$ cat src/rtl/mem_arbiter_pkg.sv
// mem_arbiter_pkg: shared widths, FSM state encoding and port IDs for mem_arbiter.
package mem_arbiter_pkg;

    localparam int API_ADDR_WIDTH = 32;
    localparam int API_DATA_WIDTH = 32;

    // Wide enough for the largest legal access time (15 cycles).
    localparam int CNT_W = 4;

    typedef enum logic [1:0] {
        MEM_ARB_IDLE   = 2'd0,
        MEM_ARB_ACCESS = 2'd1,
        MEM_ARB_RESP   = 2'd2
    } arb_state_e;

    typedef enum logic {
        MEM_ARB_PORT_I = 1'b0,
        MEM_ARB_PORT_D = 1'b1
    } arb_port_e;

endpackage

$ cat src/rtl/mem_arbiter.sv
// mem_arbiter: grants the instruction-fetch (I) or load/store (D) port access
// to the single-ported RAM, holds the chip select for RAM_LAT cycles and returns
// read data with a one-cycle ack.
// Build option: define MEM_ARB_ROUND_ROBIN_EN to alternate ties between the
// ports; otherwise D always wins a tie.
module mem_arbiter
    import mem_arbiter_pkg::*;
#(
    parameter int ADDR_W  = API_ADDR_WIDTH,
    parameter int DATA_W  = API_DATA_WIDTH,
    parameter int RAM_LAT = 1              // legal range 1..15
) (
    input  logic              clk,
    input  logic              reset,
    input  logic              i_req_i,
    input  logic [ADDR_W-1:0] i_addr_i,
    output logic              i_ack_o,
    output logic [DATA_W-1:0] i_rdata_o,
    input  logic              d_req_i,
    input  logic [ADDR_W-1:0] d_addr_i,
    input  logic [DATA_W-1:0] d_wdata_i,
    input  logic [3:0]        d_wr_mask_i,
    output logic              d_ack_o,
    output logic [DATA_W-1:0] d_rdata_o,
    output logic              ram_en_o,
    output logic [ADDR_W-1:0] ram_addr_o,
    output logic [DATA_W-1:0] ram_wdata_o,
    output logic [3:0]        ram_wr_mask_o,
    input  logic [DATA_W-1:0] ram_rdata_i
);

    arb_state_e        state_q, state_d;
    logic [CNT_W-1:0]  cnt_q, cnt_d;
    arb_port_e         grant_q, grant_d;
    logic [ADDR_W-1:0] addr_q, addr_d;
    logic [DATA_W-1:0] wdata_q, wdata_d;
    logic [3:0]        mask_q, mask_d;
    logic [DATA_W-1:0] rdata_q, rdata_d;
    arb_port_e         win;
    logic              in_access;
    logic              in_resp;

`ifdef MEM_ARB_ROUND_ROBIN_EN
    arb_port_e last_q;

    // Remember the most recent winner so the next tie goes to the other port.
    always_ff @(posedge clk or posedge reset) begin
        if (reset) begin
            last_q <= MEM_ARB_PORT_D;
        end else if (state_q == MEM_ARB_IDLE && (i_req_i || d_req_i)) begin
            last_q <= win;
        end
    end
`endif

    // Two-input tie pick; a lone requester always wins.
    always_comb begin
        win = MEM_ARB_PORT_D;
        if (i_req_i && !d_req_i) begin
            win = MEM_ARB_PORT_I;
        end else if (i_req_i && d_req_i) begin
`ifdef MEM_ARB_ROUND_ROBIN_EN
            win = (last_q == MEM_ARB_PORT_D) ? MEM_ARB_PORT_I : MEM_ARB_PORT_D;
`else
            win = MEM_ARB_PORT_D;
`endif
        end
    end

    // State and request registers; every output is decoded from these.
    // NOTE: clocked state uses non-blocking (<=) so all registers update together.
    always_ff @(posedge clk or posedge reset) begin
        if (reset) begin
            state_q <= MEM_ARB_IDLE;
            cnt_q   <= '0;
            grant_q <= MEM_ARB_PORT_D;
            addr_q  <= '0;
            wdata_q <= '0;
            mask_q  <= '0;
            rdata_q <= '0;
        end else begin
            state_q <= state_d;
            cnt_q   <= cnt_d;
            grant_q <= grant_d;
            addr_q  <= addr_d;
            wdata_q <= wdata_d;
            mask_q  <= mask_d;
            rdata_q <= rdata_d;
        end
    end

    // Next-state logic: grant in IDLE, count down in ACCESS, ack in RESP.
    // NOTE: every variable gets a default first so no path can infer a latch.
    always_comb begin
        state_d = state_q;
        cnt_d   = cnt_q;
        grant_d = grant_q;
        addr_d  = addr_q;
        wdata_d = wdata_q;
        mask_d  = mask_q;
        rdata_d = rdata_q;
        case (state_q)
            MEM_ARB_IDLE: begin
                if (i_req_i || d_req_i) begin
                    grant_d = win;
                    cnt_d   = CNT_W'(RAM_LAT - 1);
                    state_d = MEM_ARB_ACCESS;
                    if (win == MEM_ARB_PORT_I) begin
                        // Instruction fetches are always reads.
                        addr_d  = i_addr_i;
                        wdata_d = '0;
                        mask_d  = '0;
                    end else begin
                        addr_d  = d_addr_i;
                        wdata_d = d_wdata_i;
                        mask_d  = d_wr_mask_i;
                    end
                end
            end
            MEM_ARB_ACCESS: begin
                if (cnt_q == '0) begin
                    // Writes return zero so the rdata outputs never show stale data.
                    rdata_d = (mask_q == 4'b0000) ? ram_rdata_i : '0;
                    state_d = MEM_ARB_RESP;
                end else begin
                    cnt_d = cnt_q - 1'b1;
                end
            end
            MEM_ARB_RESP: begin
                state_d = MEM_ARB_IDLE;
            end
            default: begin
                state_d = MEM_ARB_IDLE;
            end
        endcase
    end

    assign in_access = (state_q == MEM_ARB_ACCESS);
    assign in_resp   = (state_q == MEM_ARB_RESP);

    assign ram_en_o      = in_access;
    assign ram_addr_o    = in_access ? addr_q  : '0;
    assign ram_wdata_o   = in_access ? wdata_q : '0;
    assign ram_wr_mask_o = in_access ? mask_q  : 4'b0000;

    assign i_ack_o   = in_resp && (grant_q == MEM_ARB_PORT_I);
    assign d_ack_o   = in_resp && (grant_q == MEM_ARB_PORT_D);
    assign i_rdata_o = i_ack_o ? rdata_q : '0;
    assign d_rdata_o = d_ack_o ? rdata_q : '0;

endmodule
$ cat config.mk
export PLATFORM = asap7
export DESIGN_NAME = mem_arbiter
export DESIGN_NICKNAME = d
export VERILOG_FILES = /design/src/rtl/mem_arbiter_pkg.sv /design/src/rtl/mem_arbiter.sv
export SDC_FILE = /design/constraint.sdc
export NUM_CORES = 1
export LEC_CHECK = 0
export ABC_CLOCK_PERIOD_IN_PS = 320
export BUFFER_PORTS_ARGS = -buffer_cell BUFx2_ASAP7_75t_R
export CELL_PAD_IN_SITES_DETAIL_PLACEMENT = 0
export CELL_PAD_IN_SITES_GLOBAL_PLACEMENT = 1
export CORE_MARGIN = 1.5
export CORE_UTILIZATION = 30
export CORNER = BC
export DETAILED_ROUTE_END_ITERATION = 10
export MAX_ROUTING_LAYER = M5
export PLACE_DENSITY_LB_ADDON = 0.1
export SLEW_MARGIN = 0
export SYNTH_ARGS = -nofsm -noshare
export SYNTH_HDL_FRONTEND = slang
export SYNTH_SLANG_ARGS = --single-unit
$ cat constraint.sdc
# times in ps, capacitances in fF
create_clock -name clk -period 320 [get_ports clk]
set_input_delay 48 -clock clk [delete_from_list [all_inputs] [get_ports clk]]
set_output_delay 48 -clock clk [all_outputs]
set_load 0.5 [all_outputs]
# After elaboration in Yosys (flattened, before gate mapping)
# Index checks and enable logic that the tools add are counted.
[op_classes]
n_eq_ne = 5
n_addsub = 1
muxes = 16
n_bitwise = 1
reduce_logical = 13
[op_table]
columns = ["cell", "n"]
rows = [
  ["32-bit two-way mux", 7],
  ["4-bit two-way mux", 4],
  ["4-bit zero test", 2],
  ["4-bit one-hot mux with 2 select lines", 1],
  ["2-bit AND reduction", 3],
  ["2-bit two-way mux", 2],
  ["2-bit inequality test (second input constant)", 2],
  ["2-bit one-hot mux with 2 select lines", 1],
  ["4-bit by 1-bit subtractor with 4-bit output (second input constant)", 1],
  ["1-bit logical AND", 3],
  ["3-bit AND reduction", 1],
  ["2-bit by 1-bit == test with 1-bit output (second input constant)", 1],
  ["2-bit == test (second input constant)", 1],
  ["2-bit zero test", 1],
  ["2-bit by 1-bit inequality test with 1-bit output (second input constant)", 1],
  ["2-bit nonzero test", 1],
  ["1-bit zero test", 1],
  ["1-bit logical OR", 1],
  ["1-bit two-way mux", 1],
  ["1-bit NOT", 1],
]
[word_totals]
regBits = 107
out_inout_bits = 135

# Logic depth before layout (Yosys ltp)
# Gate-level depths: netlist (run 1).
[logic_depth]
depth_word = 3
mapped_depth = 6
ltp_nobuf = 3

# Worst setup path after synthesis (run 1)
# No wires, ideal clock.
[synth_timing]
path_kind = "flip-flop to output port"
start = "register state_q[0]"
end = "output ram_wdata_o[10]"
path_buffers = 3
arrival_ps = 146.8
path_stages_with_launch = 6
slack_ps = 125.2
path_cell_list = "DFFASRHQNx1 > INVx1 > BUFx3 > BUFx3 > BUFx2 > AND3x1"
[synth_between]
elab_chain_cells = 2
[synth_lines]
columns = ["item", "line", "rtl"]
rows = [
  ["from (decl)", "mem_arbiter.sv:32", "arb_state_e state_q, state_d;"],
  ["from (signal assigned)", "mem_arbiter.sv:82", "state_q <= state_d;"],
  ["2-bit by 1-bit == test with 1-bit output", "mem_arbiter.sv:138", "assign in_access = (state_q == MEM_ARB_ACCESS);"],
  ["32-bit two-way mux", "mem_arbiter.sv:143", "assign ram_wdata_o = in_access ? wdata_q : '0;"],
  ["to (decl)", "mem_arbiter.sv:27", "output logic [DATA_W-1:0] ram_wdata_o,"],
]
# Every way passes these cells.

# Worst setup path after layout (run 1)
[layout_timing]
start = "register state_q[0]"
end = "output ram_wdata_o[0]"
# Same word-level chain as after synthesis.

==> results of run 1 <==
==> cells by family (layout without fill, tap and decap cells) <==
group,count (synthesis),after routing,share of synthesized area (%)
buf+inv,187,428,12.0
flops,107,107,43.4
simple gates,248,248,24.5
compound gates,140,140,20.1
other cells,1,107,0.0468
==> cell type report <==
| cell class | instances | area (um2) | area share, % |
|---|---|---|---|
| sequential | 107 | 40.6 | 33.6 |
| clock inverter | 7 | 2.08 | 1.73 |
| tie | 107 | 4.68 | 3.87 |
| timing repair buffer | 299 | 22.2 | 18.4 |
| inverter | 113 | 4.97 | 4.11 |
| clock buffer | 9 | 0.919 | 0.760 |
| tap | 128 | 3.73 | 3.09 |
| multi-input combinational | 388 | 41.7 | 34.5 |
==> cell usage in the layout (no fill, tap or decap), types with 2 or more instances in the layout <==
| cell type | n |
|---|---|
| DFFASRHQNx1_ASAP7_75t_R | 107 |
| AND3x1_ASAP7_75t_R | 102 |
| AND4x1_ASAP7_75t_R | 4 |
| BUFx3_ASAP7_75t_R | 14 |
| AO32x1_ASAP7_75t_R | 37 |
| AO21x1_ASAP7_75t_R | 4 |
| CKINVDCx5p33_ASAP7_75t_R | 2 |
| OR2x2_ASAP7_75t_R | 32 |
| BUFx6f_ASAP7_75t_R | 3 |
| AOI211x1_ASAP7_75t_R | 3 |
| NOR2x1_ASAP7_75t_R | 64 |
| BUFx2_ASAP7_75t_R | 282 |
| AND5x1_ASAP7_75t_R | 33 |
| CKINVDCx8_ASAP7_75t_R | 2 |
| NAND2x1_ASAP7_75t_R | 3 |
| AO21x2_ASAP7_75t_R | 29 |
| BUFx4_ASAP7_75t_R | 9 |
| OR3x1_ASAP7_75t_R | 5 |
| TIEHIx1_ASAP7_75t_R | 107 |
| OA31x2_ASAP7_75t_R | 32 |
| OAI21x1_ASAP7_75t_R | 2 |
| INVx2_ASAP7_75t_R | 2 |
| OA21x2_ASAP7_75t_R | 32 |
| INVx1_ASAP7_75t_R | 111 |
==> worst reg2reg max path, delay by kind of cell, from the launching register on <==
family	cells	stage delay, ps
compound gates	2	66
flops	1	54
simple gates	1	33
buf+inv	2	67
==> power by group <==
part,internal (mW),switching [mW]
sequential,0.729,0.0958
combinational,0.630,0.669
clock,0.0962,0.217
total,1.46,0.982
==> routing by layer <==
| layer | vias up | global-route usage [%] | share of wire, % |
|---|---|---|---|
| M7 | - | - | 0 |
| M6 | 0 | - | 0 |
| M5 | 0 | 3.89 | 7.5 |
| M4 | 183 | 3.28 | 9.4 |
| M3 | 474 | 13.9 | 43 |
| M2 | 4147 | 17.6 | 40 |
| M1 | 2910 | - | - |
==> how the worst max path moves through the flow <==
stage | start | to | slack [ps] | cells after the start
after floorplan | state_q[0] | ram_wdata_o[10] | 125 | 5
after global placement | state_q[0] | rdata_q[10] | 92 | 5
after detailed placement | state_q[0] | rdata_q[10] | 90 | 5
after CTS | state_q[0] | ram_wdata_o[11] | 35 | 4
after global routing | state_q[0] | ram_wdata_o[7] | 8 | 4
final | state_q[0] | ram_wdata_o[0] | 15 | 4
==> sequential cells by signal, summed over array words and instances, names as in the netlist <==
signal   flops
grant_q      1
cnt_q        4
mask_q       4
rdata_q     32
wdata_q     32
state_q      2
addr_q      32
==> through the flow <==
stage               power [mW]  std cells
floorplan                 1.93        789
CTS                       2.46       1146
finish                    2.44       1158
detailed placement        2.15       1130
global route              2.54       1158
global placement          2.15       1130
==> what timing repair did <==
item                                    4_1_cts  5_1_grt
hold buffers                                  0       12
gates resized for setup                       0        0
setup buffers                                 0        0
endpoints found under the setup margin        0        0
hold endpoints to repair                      0       12
==> reports/summary.json, run 1 <==
{
  "timing.hold.worst_path_depth": 2,
  "synth_largest_area_cell": "DFFASRHQNx1_ASAP7_75t_R",
  "number_of_filler_cells_placed_in_the_layout": 1659,
  "postSynth.asyncResetShare_pct": 100,
  "min-delay-start": "d_wdata_i[18]",
  "synth.cell_area_um2": 93.5,
  "rr_worst_depth": 5,
  "drive_above_1_share_pct": 43.3,
  "seq_cells_post_synth": 107,
  "pre_cts_ws_ps": 89.8,
  "routed_wl_um": 2830,
  "ff2ff_setup_slack_ps": 87,
  "hold_class": "input port to register",
  "period_share_pct": 95.5,
  "clock_transition_at_the_registers_of_the_reported_paths_ps": 30,
  "slowest_delay_ps": 61,
  "stdcell_area_um2": 121,
  "placed_area_um2": 117,
  "routed-via-count": 7714,
  "synth_flop_cell": "DFFASRHQNx1_ASAP7_75t_R",
  "relative_slew_slack_pct": 42.4,
  "netlist_instances": 683,
  "diodes": 0,
  "die_height_um": 20.7,
  "final-setup-viol-count": 0,
  "place_hpwl_um": 1960,
  "fin_tns_setup_ps": 0,
  "top_level_ports": 271,
  "slew_violations": 0,
  "fin_nets": 1161,
  "finClkSkew_ps": 4.23,
  "synth.most_common_cell": "INVx1_ASAP7_75t_R",
  "worst_r2r_endpoint": "addr_q[11]",
  "m3RoutedLength_um": 1230,
  "power.ir.vdd_worst_mv": 7.77,
  "post_route_setup_slack_ps": 14.6,
  "period_minus_slack_ps": 305,
  "timing_worst_setup_path_type": "register to output port",
  "cts_root_buf": "BUFx4_ASAP7_75t_R",
  "floorplan.die.width_um": 20.7,
  "wl_m2_um": 1120,
  "cts-htree-levels": 3,
  "via_count_of_the_first_global_routing_pass": 7132,
  "yosysWarningCount": 1,
  "rows": 64,
  "ys_top_cells_by_count": "INVx1_ASAP7_75t_R (113), DFFASRHQNx1_ASAP7_75t_R (107), AND3x1_ASAP7_75t_R (102), NOR2x1_ASAP7_75t_R (64), BUFx2_ASAP7_75t_R (57)",
  "placement.io_buffers": 270,
  "worst_hold_path.endpoint": "wdata_q[18]",
  "timing.critical_path.slowest_stage_cell": "DFFASRHQNx1_ASAP7_75t_R",
  "number_of_distinct_library_cell_variants_in_the_gate_level_netlist_after_synthesis": 28,
  "cellPowerDensity_nw_per_um2": 20200,
  "vias_per_cell": 6.66,
  "cap_violations": 0,
  "cp.required_ps": 272,
  "timing.critical_path.max_delay_family": "flip-flops",
  "finalHoldViolCount": 0,
  "synthTopCellsByArea": "DFFASRHQNx1_ASAP7_75t_R (43%), AND3x1_ASAP7_75t_R (9.5%), OA31x2_ASAP7_75t_R (7.5%)",
  "grt_pass1_wl_um": 4210,
  "die_area_um2": 427,
  "synth_seq_area_share_pct": 43.4,
  "grt_max_degree": 99,
  "max_clock_freq_ghz": 3.27,
  "initial_utilization_pct": 30.7,
  "route.antenna.remaining_nets": 0,
  "coreArea_um2": 304,
  "hold_ws_ps": 5.26,
  "syn-mean-instance-area_um2": 0.137,
  "grt_setup_unrepaired": "no",
  "globalRoute.totalOverflow": 0,
  "worstReg2RegStart": "state_q[1]",
  "drt_pre_antenna_iters": 4,
  "max_slew.worst_pin.slew_ps": 184,
  "crit_buf_inv": 3,
  "routabilityCongestion": 0.585,
  "cp_data_arrival_time_ps": 257,
  "cts_buffers": 9,
  "setup.worst_path.end_class": "output port",
  "route.m4.wl_um": 266,
  "cts_num_sinks": 107,
  "startpoint_type": "register",
  "crit_fanout": 61,
  "clock_tree_from_tritoncts": "built",
  "detailedRoute.firstIterationViolations": 216,
  "detail_route.wl_per_cell_um": 2.44,
  "max-clock-path-buffers": 2,
  "power.static_leakage_nw": 55.9,
  "synthToLayoutAreaGrowth_pct": 29.2,
  "finalCoreUtilization_pct": 39.7,
  "outcome": "completed",
  "grt_use_total_pct": 10.2,
  "area_fraction_of_the_dominant_cell_type_after_synthesis_pct": 43.4,
  "path_cells": "INVx2, BUFx3, AND3x1, BUFx2",
  "drc_violations_left": 0,
  "clk-insertion-delay-late_ps": 52
}
(Power assumes the default switching activity.)
==> inputs of run 2 (changes only) <==
- SETUP_SLACK_MARGIN: not set -> 50.0
==> run 2 against run 1 <==
- critical path depth did not move
- sequential power barely moved
- non-clock buffer count rose by 1
==> reports/summary.json, run 2 (synthesis results as in run 1) <==
{
  "die_height_um": 20.7,
  "cts_buffers": 9,
  "globalRoute.totalOverflow": 0,
  "cp.required_ps": 272,
  "final-setup-viol-count": 0,
  "power_frac_comb_pct": 53.6,
  "top_level_ports": 271,
  "drive_above_1_share_pct": 43.5,
  "timing_worst_setup_path_type": "register to output port",
  "routed-via-count": 7810,
  "routed_wl_um": 2850,
  "finalHoldViolCount": 0,
  "power.static_leakage_nw": 56.4,
  "pwr-share-clk_pct": 12.8,
  "number_of_filler_cells_placed_in_the_layout": 1658,
  "max_clock_freq_ghz": 3.60,
  "final_common_cell": "BUFx2_ASAP7_75t_R",
  "drc_violations_left": 0,
  "detailedRoute.firstIterationViolations": 165,
  "power.share.sequential_pct": 33.6,
  "outcome": "completed",
  "grt_use_total_pct": 10.2,
  "fin_tns_setup_ps": 0,
  "clock_transition_at_the_registers_of_the_reported_paths_ps": 30,
  "cts-htree-levels": 3,
  "max-clock-path-buffers": 2,
  "finalCoreUtilization_pct": 39.9,
  "cap_violations": 0,
  "initial_utilization_pct": 30.7,
  "vias_per_cell": 6.74,
  "timing.critical_path.max_delay_family": "flip-flops",
  "clock_tree_from_tritoncts": "built",
  "power.net_switching_mw": 0.987,
  "cts_num_sinks": 107,
  "drt_pre_antenna_iters": 3,
  "via_count_of_the_first_global_routing_pass": 7132,
  "hold_class": "input port to register",
  "finClkSkew_ps": 4.41,
  "fin_nets": 1162,
  "place_hpwl_um": 1960,
  "coreArea_um2": 304,
  "grt_max_degree": 99,
  "cell_internal_pwr_mw": 1.46,
  "mostFrequentLayoutCells": "BUFx2_ASAP7_75t_R (282), INVx1_ASAP7_75t_R (111), DFFASRHQNx1_ASAP7_75t_R (107), TIEHIx1_ASAP7_75t_R (107), AND3x1_ASAP7_75t_R (102)",
  "detail_route.wl_per_cell_um": 2.46,
  "max_slew.worst_pin.slew_ps": 171,
  "synthToLayoutAreaGrowth_pct": 29.6,
  "diodes": 0,
  "routabilityCongestion": 0.585,
  "route.antenna.remaining_nets": 0,
  "slew_violations": 0,
  "power.ir.vdd_worst_mv": 8.12,
  "startpoint_type": "register",
  "slowest_delay_ps": 49,
  "placement.io_buffers": 270,
  "die_area_um2": 427,
  "cellPowerDensity_nw_per_um2": 20200,
  "registers_with_the_most_flip_flops": "addr_q: 32 flops, rdata_q: 32 flops, wdata_q: 32 flops",
  "period_minus_slack_ps": 278,
  "crit_fanout": 61,
  "grt_setup_unrepaired": "no",
  "setup.worst_path.end_class": "output port",
  "netSwitchingFraction_pct": 40.3,
  "relative_slew_slack_pct": 46.4,
  "rows": 64,
  "cp_data_arrival_time_ps": 230,
  "crit_buf_inv": 3,
  "cts_root_buf": "BUFx4_ASAP7_75t_R",
  "floorplan.die.width_um": 20.7,
  "timing.critical_path.slowest_stage_cell": "DFFASRHQNx1_ASAP7_75t_R",
  "path_cells": "INVx2, BUFx6f, AND3x1, BUFx2",
  "clk-insertion-delay-late_ps": 52,
  "design_power_total_mw": 2.45,
  "grt_pass1_wl_um": 4210,
  "period_share_pct": 86.8
}
==> run 2: changes by cell type in the layout (fill, tap and decap cells not counted), sizes merged <==
cell  delta
BUF      +1
==> run 2: metrics by stage <==
stage	area, um2	instances	setup WS [ps]	hold WS (ps)
2_1_floorplan	98.2	789	125	44.9
3_3_place_gp	117	1130	92.3	46.2
3_5_place_dp	117	1130	89.8	46.6
4_1_cts	120	1147	52.2	2.00
5_1_grt	121	1159	50.0	0.356
6_report	121	1159	42.4	5.21
==> run 2: per-layer routing <==
metal	up-vias	wire length, um	track usage [%]
M1	2912	-	-
M6	0	0	-
M3	487	1250	13.9
M5	0	213	3.89
M7	-	0	-
M2	4227	1120	17.6
M4	184	264	3.28
==> run 2: power by group through the flow <==
stage / Sequential, mW / Clock, mW / Combinational (mW)
floorplan: 0.829 / 0 / 1.10
detailed placement: 0.842 / 0 / 1.31
finish: 0.822 / 0.313 / 1.31
global placement: 0.838 / 0 / 1.31
CTS: 0.823 / 0.322 / 1.32
global route: 0.833 / 0.335 / 1.39
==> run 2: timing repair <==
item,CTS,global route
setup endpoints to repair,122,92
gates resized for setup,4,11
gates cloned,0,0
hold buffers,0,12
pin swaps,0,4
setup buffers,1,0
hold endpoints to repair,0,12
==> run 2: path summary, 6_finish.rpt <==
check	from	depth (start not counted)	end	slack, ps
setup / recovery	state_q[0]	4	ram_wdata_o[0]	42
hold / removal	d_wdata_i[21]	2	wdata_q[21]	5
setup reg to reg	state_q[1]	5	addr_q[11]	88
hold reg to reg	wdata_q[21]	2	wdata_q[21]	47
max in group asynchronous	reset	3	addr_q[28]	222
min in group asynchronous	reset	2	state_q[1]	28
==> run 2: final cells by class <==
type,instances,area [um2],share of cell area (%)
tie,107,4.68,3.86
sequential,107,40.6,33.5
clock buffer,9,0.919,0.758
multi-input combinational,388,41.8,34.5
timing repair buffer,300,22.5,18.6
clock inverter,7,2.08,1.72
inverter,113,4.97,4.10
tap,128,3.73,3.08
